[src/rtl/tt_sweep_pkg.sv]
// Shared types and sizing helpers for the truth-table sweeper.
// Holds the FSM state encoding, row-count and settle-counter width functions.
package tt_sweep_pkg;

   typedef enum logic [1:0] {
      ST_IDLE   = 2'd0,
      ST_SETTLE = 2'd1,
      ST_SAMPLE = 2'd2,
      ST_DONE   = 2'd3
   } state_t;

   function automatic int N_ROWS(input int n);
      return 1 << n;
   endfunction

   // A zero-cycle settle still needs a 1-bit counter to elaborate.
   function automatic int settle_w(input int s);
      return (s < 1) ? 1 : $clog2(s + 1);
   endfunction

endpackage

[src/rtl/tt_settle_timer.sv]
// Down-counter timing how long a row vector is held before sampling.
// Loaded on entry to SETTLE; o_expire marks the last settle cycle.
module tt_settle_timer
   import tt_sweep_pkg::*;
#(
   parameter int SETTLE = 1,
   parameter int W      = settle_w(SETTLE)
) (
   input  logic clk,
   input  logic rst_n,
   input  logic i_load,
   input  logic i_en,
   output logic o_expire
);

   localparam logic [W-1:0] LOAD = W'(SETTLE - 1);

   logic [W-1:0] r_cnt;

   always_ff @(posedge clk or negedge rst_n) begin
      if (!rst_n) begin
         r_cnt <= '0;
      end else if (i_load) begin
         r_cnt <= LOAD;
      end else if (i_en && (r_cnt != '0)) begin
         r_cnt <= r_cnt - W'(1);
      end
   end

   assign o_expire = (r_cnt == '0);

endmodule

[src/rtl/truth_table_sweeper.sv]
// Steps evaluator inputs through every row, samples SoP/PoS, flags mismatches.
// Optional TT_STOP_ON_MISMATCH_EN ends the sweep at the first mismatching row.
module truth_table_sweeper
   import tt_sweep_pkg::*;
#(
   parameter int N_IN   = 4,
   parameter int SETTLE = 1
) (
   input  logic                  clk,
   input  logic                  rst_n,
   input  logic                  start,
   input  logic                  s_sop,
   input  logic                  s_pos,
   output logic [N_IN-1:0]       vec,
   output logic                  busy,
   output logic                  done,
   output logic [(1<<N_IN)-1:0]  tt_sop,
   output logic [(1<<N_IN)-1:0]  tt_pos,
   output logic [(1<<N_IN)-1:0]  mm_mask,
   output logic [N_IN:0]         mm_cnt,
   output logic [N_IN-1:0]       mm_first
);

   localparam int ROWS = N_ROWS(N_IN);
   localparam logic [N_IN:0] LAST_ROW = (N_IN+1)'(ROWS - 1);
   localparam logic [N_IN:0] CNT_MAX  = (N_IN+1)'(ROWS);
   localparam state_t ST_ROW = (SETTLE > 0) ? ST_SETTLE : ST_SAMPLE;

   state_t              r_state;
   logic [N_IN:0]       r_row;
   logic [N_IN-1:0]     r_vec;
   logic                r_busy;
   logic                r_done;
   logic [ROWS-1:0]     r_tt_sop;
   logic [ROWS-1:0]     r_tt_pos;
   logic [ROWS-1:0]     r_mm_mask;
   logic [N_IN:0]       r_mm_cnt;
   logic [N_IN-1:0]     r_mm_first;

   logic                w_mis;
   logic                w_stop;
   logic                w_last;
   logic                w_end;
   logic                w_load;
   logic                w_expire;
   logic [N_IN-1:0]     w_idx;

   assign w_mis  = s_sop ^ s_pos;
   assign w_idx  = r_row[N_IN-1:0];
   assign w_last = (r_row == LAST_ROW);

`ifdef TT_STOP_ON_MISMATCH_EN
   assign w_stop = w_mis;
`else
   assign w_stop = 1'b0;
`endif

   assign w_end  = w_last | w_stop;
   assign w_load = ((r_state == ST_IDLE) && start) ||
                   ((r_state == ST_SAMPLE) && !w_end);

   tt_settle_timer #(
      .SETTLE (SETTLE)
   ) u_timer (
      .clk      (clk),
      .rst_n    (rst_n),
      .i_load   (w_load),
      .i_en     (r_state == ST_SETTLE),
      .o_expire (w_expire)
   );

   always_ff @(posedge clk or negedge rst_n) begin
      if (!rst_n) begin
         r_state    <= ST_IDLE;
         r_row      <= '0;
         r_vec      <= '0;
         r_busy     <= 1'b0;
         r_done     <= 1'b0;
         r_tt_sop   <= '0;
         r_tt_pos   <= '0;
         r_mm_mask  <= '0;
         r_mm_cnt   <= '0;
         r_mm_first <= '0;
      end else begin
         unique case (r_state)
            ST_IDLE: begin
               if (start) begin
                  r_row      <= '0;
                  r_vec      <= '0;
                  r_tt_sop   <= '0;
                  r_tt_pos   <= '0;
                  r_mm_mask  <= '0;
                  r_mm_cnt   <= '0;
                  r_mm_first <= '0;
                  r_busy     <= 1'b1;
                  r_state    <= ST_ROW;
               end
            end
            ST_SETTLE: begin
               if (w_expire) r_state <= ST_SAMPLE;
            end
            ST_SAMPLE: begin
               r_tt_sop[w_idx] <= s_sop;
               r_tt_pos[w_idx] <= s_pos;
               if (w_mis) begin
                  r_mm_mask[w_idx] <= 1'b1;
                  if (r_mm_cnt != CNT_MAX) r_mm_cnt <= r_mm_cnt + (N_IN+1)'(1);
                  if (r_mm_cnt == '0) r_mm_first <= w_idx;
               end
               if (w_end) begin
                  r_done  <= 1'b1;
                  r_busy  <= 1'b0;
                  r_state <= ST_DONE;
               end else begin
                  r_row   <= r_row + (N_IN+1)'(1);
                  r_vec   <= r_vec + N_IN'(1);
                  r_state <= ST_ROW;
               end
            end
            ST_DONE: begin
               r_done  <= 1'b0;
               r_state <= ST_IDLE;
            end
            default: r_state <= ST_IDLE;
         endcase
      end
   end

   assign vec      = r_vec;
   assign busy     = r_busy;
   assign done     = r_done;
   assign tt_sop   = r_tt_sop;
   assign tt_pos   = r_tt_pos;
   assign mm_mask  = r_mm_mask;
   assign mm_cnt   = r_mm_cnt;
   assign mm_first = r_mm_first;

endmodule

[config.mk]
export PLATFORM = ihp-sg13g2
export DESIGN_NAME = truth_table_sweeper
export DESIGN_NICKNAME = d
export VERILOG_FILES = /design/src/rtl/tt_sweep_pkg.sv /design/src/rtl/tt_settle_timer.sv /design/src/rtl/truth_table_sweeper.sv
export SDC_FILE = /design/constraint.sdc
export NUM_CORES = 1
export LEC_CHECK = 0
export BUFFER_PORTS_ARGS = -buffer_cell sg13g2_buf_1
export CORE_MARGIN = 20
export CORE_UTILIZATION = 56
export CTS_BUF_LIST = sg13g2_buf_4 sg13g2_buf_8
export DETAILED_ROUTE_END_ITERATION = 10
export GPL_TIMING_DRIVEN = 0
export PLACE_DENSITY = 0.8
export SKIP_CTS_REPAIR_TIMING = 1
export SLEW_MARGIN = 20
export SYNTH_ARGS = -nofsm -noshare
export SYNTH_HDL_FRONTEND = slang
export SYNTH_SLANG_ARGS = --single-unit
[constraint.sdc]
create_clock -name clk -period 1.3 [get_ports clk]
set_input_delay 0.065 -clock clk [delete_from_list [all_inputs] [get_ports clk]]
set_output_delay 0.065 -clock clk [all_outputs]
set_load 0.05 [all_outputs]
==> results of run 1 <==
cell families (layout without fill, tap and decap cells):
logic type,count (synthesis),in the layout,synth area share (%)
xor+xnor,1,1,0.254
compound gates,67,67,11.1
flops,71,71,60.9
buf+inv,32,168,4.89
simple gates,131,131,20.7
mux,7,7,2.22
stage by stage:
stage          util (%)  hold WS [ns]  setup slack, ns  std cells  setup TNS (ns)
6_report           71.3        0.0335           0.0619        445               0
5_1_grt            71.3        0.0248          -0.0112        445         -0.0189
4_1_cts            69.2        0.0306           -0.149        431           -3.04
3_5_place_dp       64.7         0.271           -0.110        405           -2.53
3_3_place_gp       62.6         0.265           -0.645        376          -44.98
2_1_floorplan         -         0.162            0.224        309               0
cell usage in the layout, fill, tap and decap left out:
cell and n:
inv_1 24, xnor2_1 1, a21o_1 5, o21ai_1 51, or2_1 1, buf_4 14, and4_2 1, nand3_1 51
or3_1 1, dfrbpq_1 71, and4_1 1, a22oi_1 2, nor2b_2 1, mux2_1 7, nor2_2 1, a21oi_1 8
nand2b_2 1, nand2_2 3, and2_1 10, nand3b_1 2, buf_1 93, nor3_1 4, buf_2 18, nor2_1 11
nand2_1 25, a221oi_1 1, and3_1 2, buf_8 19, nor2b_1 5, nand4_1 5, nor4_1 4, nand2b_1 2
power groups by stage:
stage	clock (mW)	sequential (mW)	combinational [mW]
after floorplan	0	3.87	0.691
after global placement	0	3.53	1.39
after detailed placement	0	3.51	1.51
after CTS	1.56	3.48	1.52
after global routing	1.64	3.50	1.72
final	1.54	3.49	1.61
per-layer routing:
layer	part of all wire (%)	GRT usage (%)
Metal5	0	0
Metal4	2.3	0
Metal3	43	12.0
Metal2	55	21.5
state kept, by name (all words and copies together), names as in the netlist:
signal / count
mm_cnt: 5
busy: 1
r_row: 5
tt_pos: 16
mm_mask: 16
mm_first: 4
u_timer.r_cnt: 1
done: 1
vec: 4
tt_sop: 16
r_state: 2
worst max path at each step:
stage | startpoint | end | slack, ns | cells after the start
final | r_state[1] | mm_mask[2] | 0.06 | 9
after global routing | r_state[1] | mm_mask[2] | -0.01 | 9
after CTS | r_state[1] | tt_sop[9] | -0.15 | 9
after detailed placement | r_state[0] | mm_mask[11] | -0.11 | 8
after global placement | rst_n | tt_pos[11] | -0.65 | 1
after floorplan | mm_cnt[0] | mm_first[1] | 0.22 | 4
final cells by class:
| type | count | area [µm²] | share of cell area [%] |
|---|---|---|---|
| clock buffer | 17 | 392 | 5.55 |
| multi-input combinational | 206 | 1960 | 27.8 |
| clock inverter | 9 | 49.0 | 0.694 |
| timing repair buffer | 110 | 898 | 12.7 |
| buffer | 17 | 200 | 2.83 |
| inverter | 15 | 81.6 | 1.16 |
| sequential | 71 | 3480 | 49.3 |
critical path, cell delays in order (launching register included):
cell and delay [ns]:
dfrbpq_1 0.20, buf_8 0.09, buf_4 0.10, nor2b_2 0.12, buf_8 0.09, buf_8 0.07, buf_2 0.11, nand3_1 0.11
buf_4 0.12, o21ai_1 0.09
==> implementation parameters, run 1 <==
Parameter                              Value

Status
  Outcome ... finished, violations left
  Failing checks ... fanout limit

Power and ir drop
  Total power divided by cell area ... 940 nW/µm²
  Fraction of power consumed by combinational cells ... 24.3%
  Proportion of power drawn by flip-flops and latches ... 52.5%
  Clock share of power ... 23.2%
  Maximum vdd drop ... 7.46 mV
  Total power ... 6.63 mW
  Switching fraction of total power ... 27.1%
  Total net switching power ... 1.80 mW
  Leakage power ... 225 nW
  Internal power component ... 4.83 mW

Cells and area
  Finished Cell Area ... 7060 µm²
  Ratio of cells with drive above 1 in the final layout ... 13.0%
  Number of filler cells placed in the layout ... 442
  Signed area change from the synthesized netlist to the final layout ... 23.6%
  Count of antenna diodes in the layout ... 0
  Final #Nets ... 443

STA
  Slew at the pin closest to its max-slew limit ... 0.300 ns
  Shortest period the worst path allows ... 1.24 ns
  Final Hold Vio Count ... 0
  Setup-failing EPs final ... 0
  Max-slew headroom at the worst pin ... 88.0%
  Final count of pins violating max slew ... 0
  Achievable clock frequency ... 0.808 GHz
  Fraction of the cycle the final worst path needs ... 95.2%
  Worst clock skew ... 0.00324 ns
  Pins over their fanout limit ... 1

Detailed routing
  Via Count ... 2782
  Total Metal3 wirelength after detailed routing ... 5.07 mm
  Total wire length ... 11.8 mm
  DRC violation count after routing ... 0
  WL Metal2 ... 6.43 mm
  DR WL/cell ... 26.5 µm
  Routed length on Metal4 ... 269 µm
  Via density per instance ... 6.25
  First-pass iteration count of the detailed router ... 4
  Antenna Violating Nets Remaining ... 0
  Number of design-rule violations left by the first detailed-router iteration ... 254

CTS
  Library cell used as clock root buffer ... buf_4
  TritonCTS sink count ... 71
  Buffer levels on the longest clock path ... 2
  Max H-tree Level ... 4
  TritonCTS clock tree ... built
  Clk slew on worst S/H paths ... 0.03 ns
  Clock latency on the worst-skew pair ... 0.34 ns
  Number of clock buffers inserted by TritonCTS ... 17

Synth
  Instance count of the mapped netlist ... 309
  Largest area contributor in the synthesized netlist ... dfrbpq_1
  Area share of the leading cell type in the synthesized netlist ... 60.9%
  Seq/Total Area, Yosys ... 60.9%
  Top cells by instance count after synthesis ... dfrbpq_1, nand3_1, o21ai_1
  Post-synthesis instance area ... 5720 µm²
  Library cells used by synthesis ... 31
  Flops & latches, synth ... 71
  Most common cell in the netlist ... dfrbpq_1
  Top cells by area in the synthesized netlist ... dfrbpq_1, nand3_1, o21ai_1
  Count of yosys warnings during synthesis ... 1
  Flip-flop cell with the highest count after synthesis ... dfrbpq_1
  Post-synthesis area per instance ... 18.5 µm²
  Syn Nets ... 314

Critical path
  Worst reg2reg path endpoint ... mm_mask[2]
  Highest net fanout along the worst path ... 8
  WP data arrival ... 1.44 ns
  Critical Path End Type ... register
  Classification of the worst setup path ... reg2reg
  Worst flop-to-flop path startpoint ... r_state[1]
  Required arrival time at the worst endpoint ... 1.50 ns
  FF-to-FF path depth ... 9
  Critical path launch point type ... register
  Minimum setup slack among reg-to-reg paths ... 0.06 ns

Hold path
  Number of instances on the worst hold path ... 4
  Beginning of the worst hold path ... start
  Type of the tightest min-delay check ... in2reg
  Worst Hold End ... u_timer.r_cnt

Global routing
  Overall track demand over capacity in global routing ... 8.06%
  Initial antenna violation count ... 0
  Total gr overflow ... 0
  Via count of the first global-routing pass ... 2661
  Maximum number of pins on one net before global-route repair ... 17
  Global-route wire length before repair ... 17.6 mm

Floorplan
  Die ar. ... 19900 µm²
  Number of top-level pins ... 68
  Area of the placeable core ... 9910 µm²
  Horiz. Die Dim ... 141 µm
  Floorplan row count ... 26
  Well tap count ... 0
  Die H ... 141 µm
  Initial cell density of the core ... 57.7%

Placed design
  Last weighted congestion value of the routability-driven placer ... 0.489
  Count of buffers inserted at the top-level ports ... 67
  Estimated wirelength of the detail-placed design ... 8.84 mm
  Post-detailed-placement cell area ... 6410 µm²

Flow run
  Max-cap check violation count ... 0
Note: power is estimated with default switching activity, not from simulation.
==> run 2, diff against run 1 <==
--- a/config.mk
+++ b/config.mk
@@ -7,11 +7,12 @@
 export LEC_CHECK = 0
 export BUFFER_PORTS_ARGS = -buffer_cell sg13g2_buf_1
 export CORE_MARGIN = 20
-export CORE_UTILIZATION = 56
+export CORE_UTILIZATION = 55
 export CTS_BUF_LIST = sg13g2_buf_4 sg13g2_buf_8
 export DETAILED_ROUTE_END_ITERATION = 10
 export GPL_TIMING_DRIVEN = 0
-export PLACE_DENSITY = 0.8
+export PLACE_DENSITY = 0.79
+export SETUP_SLACK_MARGIN = 0.15
 export SKIP_CTS_REPAIR_TIMING = 1
 export SLEW_MARGIN = 20
 export SYNTH_ARGS = -nofsm -noshare
==> run 2 against run 1 <==
The flow still finishes with violations (fanout limit). Routed wire length grew 9.1%. Core utilization rose by 2.2 points. Global-route usage rose by 0.14 points. Fmax up 6.5%. Sequential power is essentially flat. Clock skew is essentially flat. Count of clock-buffer cells in the layout did not move. Final cell count is 3.4% higher. Combinational power grew 14%. Register-to-register slack gained 0.08 ns. First-iteration DRC count grew 12%. Largest cell class unchanged. Clock power about the same.
==> implementation parameters, run 2 (synthesis gave the netlist of run 1 again) <==
Parameter                              Value

Hold path
  Type of the tightest min-delay check ... in2reg

Power and ir drop
  Maximum vdd drop ... 10.1 mV
  Total power divided by cell area ... 935 nW/µm²
  Leakage power ... 223 nW
  Total power ... 6.87 mW

Floorplan
  Area of the placeable core ... 10000 µm²
  Die H ... 142 µm
  Floorplan row count ... 26
  Horiz. Die Dim ... 142 µm
  Number of top-level pins ... 68
  Die ar. ... 20100 µm²
  Initial cell density of the core ... 57.1%
  Well tap count ... 0

Critical path
  Required arrival time at the worst endpoint ... 1.48 ns
  Classification of the worst setup path ... reg2reg
  Highest net fanout along the worst path ... 8
  Critical path launch point type ... register
  Critical Path End Type ... register
  WP data arrival ... 1.34 ns

STA
  Slew at the pin closest to its max-slew limit ... 0.240 ns
  Achievable clock frequency ... 0.860 GHz
  WHS ... 0.0431 ns
  Max-slew headroom at the worst pin ... 90.4%
  Summed negative setup slack over all endpoints ... 0 ns
  Final count of pins violating max slew ... 0
  RSZ-0062 raised after global routing ... yes
  Setup-failing EPs final ... 0
  Fraction of the cycle the final worst path needs ... 89.4%
  Worst clock skew ... 0.00309 ns
  Shortest period the worst path allows ... 1.16 ns
  Pins over their fanout limit ... 1
  Final Hold Vio Count ... 0

CTS
  Library cell used as clock root buffer ... buf_4
  Clk slew on worst S/H paths ... 0.03 ns
  Clock latency on the worst-skew pair ... 0.33 ns
  TritonCTS clock tree ... built
  Buffer levels on the longest clock path ... 2
  Number of clock buffers inserted by TritonCTS ... 17
  Max H-tree Level ... 4
  TritonCTS sink count ... 71

Placed design
  Count of buffers inserted at the top-level ports ... 67
  Estimated wirelength of the detail-placed design ... 9.12 mm
  Last weighted congestion value of the routability-driven placer ... 0.491

Global routing
  GRT Metal2 Usage ... 22.2%
  Overall track demand over capacity in global routing ... 8.21%
  Total gr overflow ... 0
  Via count of the first global-routing pass ... 2719
  Maximum number of pins on one net before global-route repair ... 17
  Global routing Metal4 resource utilization ... 0.141%
  Global Route Metal3 Usage ... 11.8%
  Initial antenna violation count ... 0
  Global route hottest layer ... Metal2
  Global-route wire length before repair ... 18.0 mm

Status
  Outcome ... finished, violations left
  Failing checks ... fanout limit

Cells and area
  Final #Nets ... 458
  Ratio of cells with drive above 1 in the final layout ... 14.6%
  Most common cell after layout, fill and taps aside ... buf_1
  Count of antenna diodes in the layout ... 0
  Signed area change from the synthesized netlist to the final layout ... 28.6%
  Leading cell types in the layout, fill and taps excluded ... buf_1, dfrbpq_1, nand3_1, o21ai_1, nand2_1
  Fraction of the core area covered by cells at the end of the flow ... 73.5%
  Number of filler cells placed in the layout ... 412

Detailed routing
  DRC violation count after routing ... 0
  First-pass iteration count of the detailed router ... 4
  Antenna Violating Nets Remaining ... 0
  Via Count ... 2919
  DR WL/cell ... 27.9 µm
  Total wire length ... 12.8 mm
  Number of design-rule violations left by the first detailed-router iteration ... 285
  Via density per instance ... 6.35

Flow run
  Max-cap check violation count ... 0
[run 2: worst paths after layout]
check,start,depth (start not counted),to,slack (ns)
worst min register to register,mm_mask[9],2,mm_mask[9],0.28
min in group asynchronous,rst_n,2,tt_sop[5],0.12
worst min-delay path,start,4,u_timer.r_cnt,0.04
max in group asynchronous,rst_n,4,tt_pos[11],0.60
worst max register to register,r_row[2],5,mm_mask[3],0.14
worst max-delay path,r_row[2],5,mm_mask[3],0.14
[run 2: power by group]
part / internal, mW / switching, mW
sequential: 3.36 / 0.130
clock: 0.947 / 0.599
combinational: 0.695 / 1.14
[run 2: final cells by class]
cell class	count	area (µm²)	share of cell area, %
repair buffers	125	1140	15.6
plain buffers	17	230	3.13
clock buffers	17	392	5.33
clock inverters	9	49.0	0.666
flip-flops and latches	71	3480	47.3
inverters	15	81.6	1.11
multi-input cells	206	1970	26.9
[run 2: worst max-delay path, stage by stage, from the launching register on]
cell      delay [ns]
dfrbpq_1        0.18
buf_4           0.08
buf_1           0.14
nor2_1          0.18
nand3_1         0.26
o21ai_1         0.17
[run 2: per-layer routing]
layer	vias up	wire (µm)
Metal1	1436	-
Metal2	1387	6900
Metal3	94	5220
Metal4	2	709
Metal5	-	19
[run 2: through the flow]
stage	setup slack, ns	cells	cell area (µm²)
6_report	0.138	460	7350
5_1_grt	0.0411	460	7350
4_1_cts	-0.150	431	6850
3_5_place_dp	-0.139	405	6410
3_3_place_gp	-0.649	376	6200
2_1_floorplan	0.224	309	5720
==> run 3, diff against run 2 <==
--- a/config.mk
+++ b/config.mk
@@ -6,12 +6,12 @@
 export NUM_CORES = 1
 export LEC_CHECK = 0
 export BUFFER_PORTS_ARGS = -buffer_cell sg13g2_buf_1
-export CORE_MARGIN = 20
 export CORE_UTILIZATION = 55
 export CTS_BUF_LIST = sg13g2_buf_4 sg13g2_buf_8
 export DETAILED_ROUTE_END_ITERATION = 10
 export GPL_TIMING_DRIVEN = 0
 export PLACE_DENSITY = 0.79
+export RECOVER_POWER = 50
 export SETUP_SLACK_MARGIN = 0.15
 export SKIP_CTS_REPAIR_TIMING = 1
 export SLEW_MARGIN = 20
==> run 3 against run 2 <==
The flow still finishes with violations (fanout limit). Design area grew 0.99%. Non-clock buffer count is the same. Critical path depth grew 3. Count of clock-buffer cells in the layout is the same. Die area shrank 6.9%. Worst setup slack lost 0.037 ns. Critical path type unchanged.
==> implementation parameters, run 3 (synthesis gave the netlist of run 1 again) <==
Parameter                              Value

Placed design
  Last weighted congestion value of the routability-driven placer ... 0.495
  Place WS ... -0.131 ns
  Count of buffers inserted at the top-level ports ... 67
  Estimated wirelength of the detail-placed design ... 9.25 mm
  Post-detailed-placement cell area ... 6400 µm²

STA
  Pins over their fanout limit ... 1
  Fraction of the cycle the final worst path needs ... 92.2%
  Setup-failing EPs final ... 0
  Final count of pins violating max slew ... 0
  Shortest period the worst path allows ... 1.20 ns
  Max-slew headroom at the worst pin ... 89.8%
  Worst clock skew ... 0.00856 ns
  Achievable clock frequency ... 0.834 GHz
  Final critical-path setup slack ... 0.101 ns
  Slew at the pin closest to its max-slew limit ... 0.256 ns
  RSZ-0062 raised after global routing ... yes
  Summed negative setup slack over all endpoints ... 0 ns
  Final Hold Vio Count ... 0
  WHS ... 0.0424 ns

Status
  Failing checks ... fanout limit
  Outcome ... finished, violations left

Detailed routing
  DR WL/cell ... 28.6 µm
  Total wire length ... 13.2 mm
  DRC violation count after routing ... 0
  First-pass iteration count of the detailed router ... 4
  Number of design-rule violations left by the first detailed-router iteration ... 235
  Via Count ... 2968
  Antenna Violating Nets Remaining ... 0
  Via density per instance ... 6.45

CTS
  Clock latency on the worst-skew pair ... 0.34 ns
  TritonCTS sink count ... 71
  Number of clock buffers inserted by TritonCTS ... 17
  Max H-tree Level ... 4
  Library cell used as clock root buffer ... buf_4
  Buffer levels on the longest clock path ... 2
  Clk slew on worst S/H paths ... 0.03 ns
  TritonCTS clock tree ... built

Critical path
  Required arrival time at the worst endpoint ... 1.50 ns
  FF-to-FF path depth ... 8
  Highest net fanout along the worst path ... 8
  Classification of the worst setup path ... reg2reg
  Critical path startpoint ... r_state[0]
  Worst reg2reg path endpoint ... mm_mask[12]
  WP data arrival ... 1.40 ns
  Critical path launch point type ... register
  Minimum setup slack among reg-to-reg paths ... 0.10 ns
  Worst flop-to-flop path startpoint ... r_state[0]
  Worst setup path endpoint ... mm_mask[12]
  Critical Path End Type ... register

Floorplan
  Well tap count ... 0
  Floorplan row count ... 26
  Horiz. Die Dim ... 137 µm
  Die H ... 137 µm
  Area of the placeable core ... 9950 µm²
  Die ar. ... 18800 µm²
  Number of top-level pins ... 68
  Initial cell density of the core ... 57.4%

Cells and area
  Leading cell types in the layout, fill and taps excluded ... buf_1, dfrbpq_1, nand3_1, o21ai_1
  Ratio of cells with drive above 1 in the final layout ... 14.3%
  Total area of multi-input combinational cells ... 1960 µm²
  Most common cell after layout, fill and taps aside ... buf_1
  Finished Cell Area ... 7420 µm²
  Signed area change from the synthesized netlist to the final layout ... 29.9%
  Final #Nets ... 458
  Register cell area after layout ... 3480 µm²
  Number of filler cells placed in the layout ... 391
  Count of antenna diodes in the layout ... 0

Global routing
  Overall track demand over capacity in global routing ... 8.93%
  Via count of the first global-routing pass ... 2747
  Initial antenna violation count ... 0
  Maximum number of pins on one net before global-route repair ... 17
  Global-route wire length before repair ... 18.8 mm
  Total gr overflow ... 0

Flow run
  Max-cap check violation count ... 0

Power and ir drop
  Total power divided by cell area ... 933 nW/µm²
  Leakage power ... 221 nW
  Maximum vdd drop ... 11.3 mV
  Total power ... 6.93 mW

Hold path
  Type of the tightest min-delay check ... in2reg
run 3: changes by cell type in the layout (fill, tap and decap cells not counted), moves of 2 or more:
cell    delta
buf_1      -3
buf_8      +3
nor2_1     +2
nor2_2     -2
run 3: area by class of cell:
cell class / instances / share of cell area (%)
Clock buffer: 17 / 5.28
Inverter: 15 / 1.10
Sequential cell: 71 / 46.9
Multi-Input combinational cell: 206 / 26.4
Buffer: 17 / 3.10
Clock inverter: 9 / 0.660
Timing Repair Buffer: 125 / 16.6
run 3: worst min path at each step:
stage	startpoint	to	slack (ns)	cells past startpoint
finish	start	u_timer.r_cnt	0.04	4
global route	start	u_timer.r_cnt	0.06	4
CTS	start	u_timer.r_cnt	0.02	4
detailed placement	u_timer.r_cnt	r_state[1]	0.27	1
global placement	u_timer.r_cnt	r_state[1]	0.27	1
floorplan	rst_n	busy	0.16	0
run 3: per-layer routing:
layer   wire, µm  global-route usage [%]  vias to the layer above
Metal3      5420                    13.2                      123
Metal5        14                       0                        -
Metal1         -                       -                     1435
Metal4       596                  0.0735                        2
Metal2      7130                    23.8                     1408
run 3: stage by stage:
stage | std cells | utilization (%)
3_3_place_gp | 376 | 62.3
4_1_cts | 430 | 68.8
5_1_grt | 460 | 74.6
2_1_floorplan | 309 | -
6_report | 460 | 74.6
3_5_place_dp | 404 | 64.3
run 3: worst max-delay path, stage by stage, from the launching register on:
cell and delay, ns:
dfrbpq_1 0.17, buf_4 0.07, buf_4 0.09, nor2_1 0.14, buf_8 0.13, nand2_2 0.11
buf_2 0.13, buf_4 0.11, o21ai_1 0.11
run 3: power by group:
group          internal [mW]  switching (mW)
Sequential              3.36           0.134
Combinational          0.729            1.16
Clock                  0.947           0.600
Total                   5.04            1.89
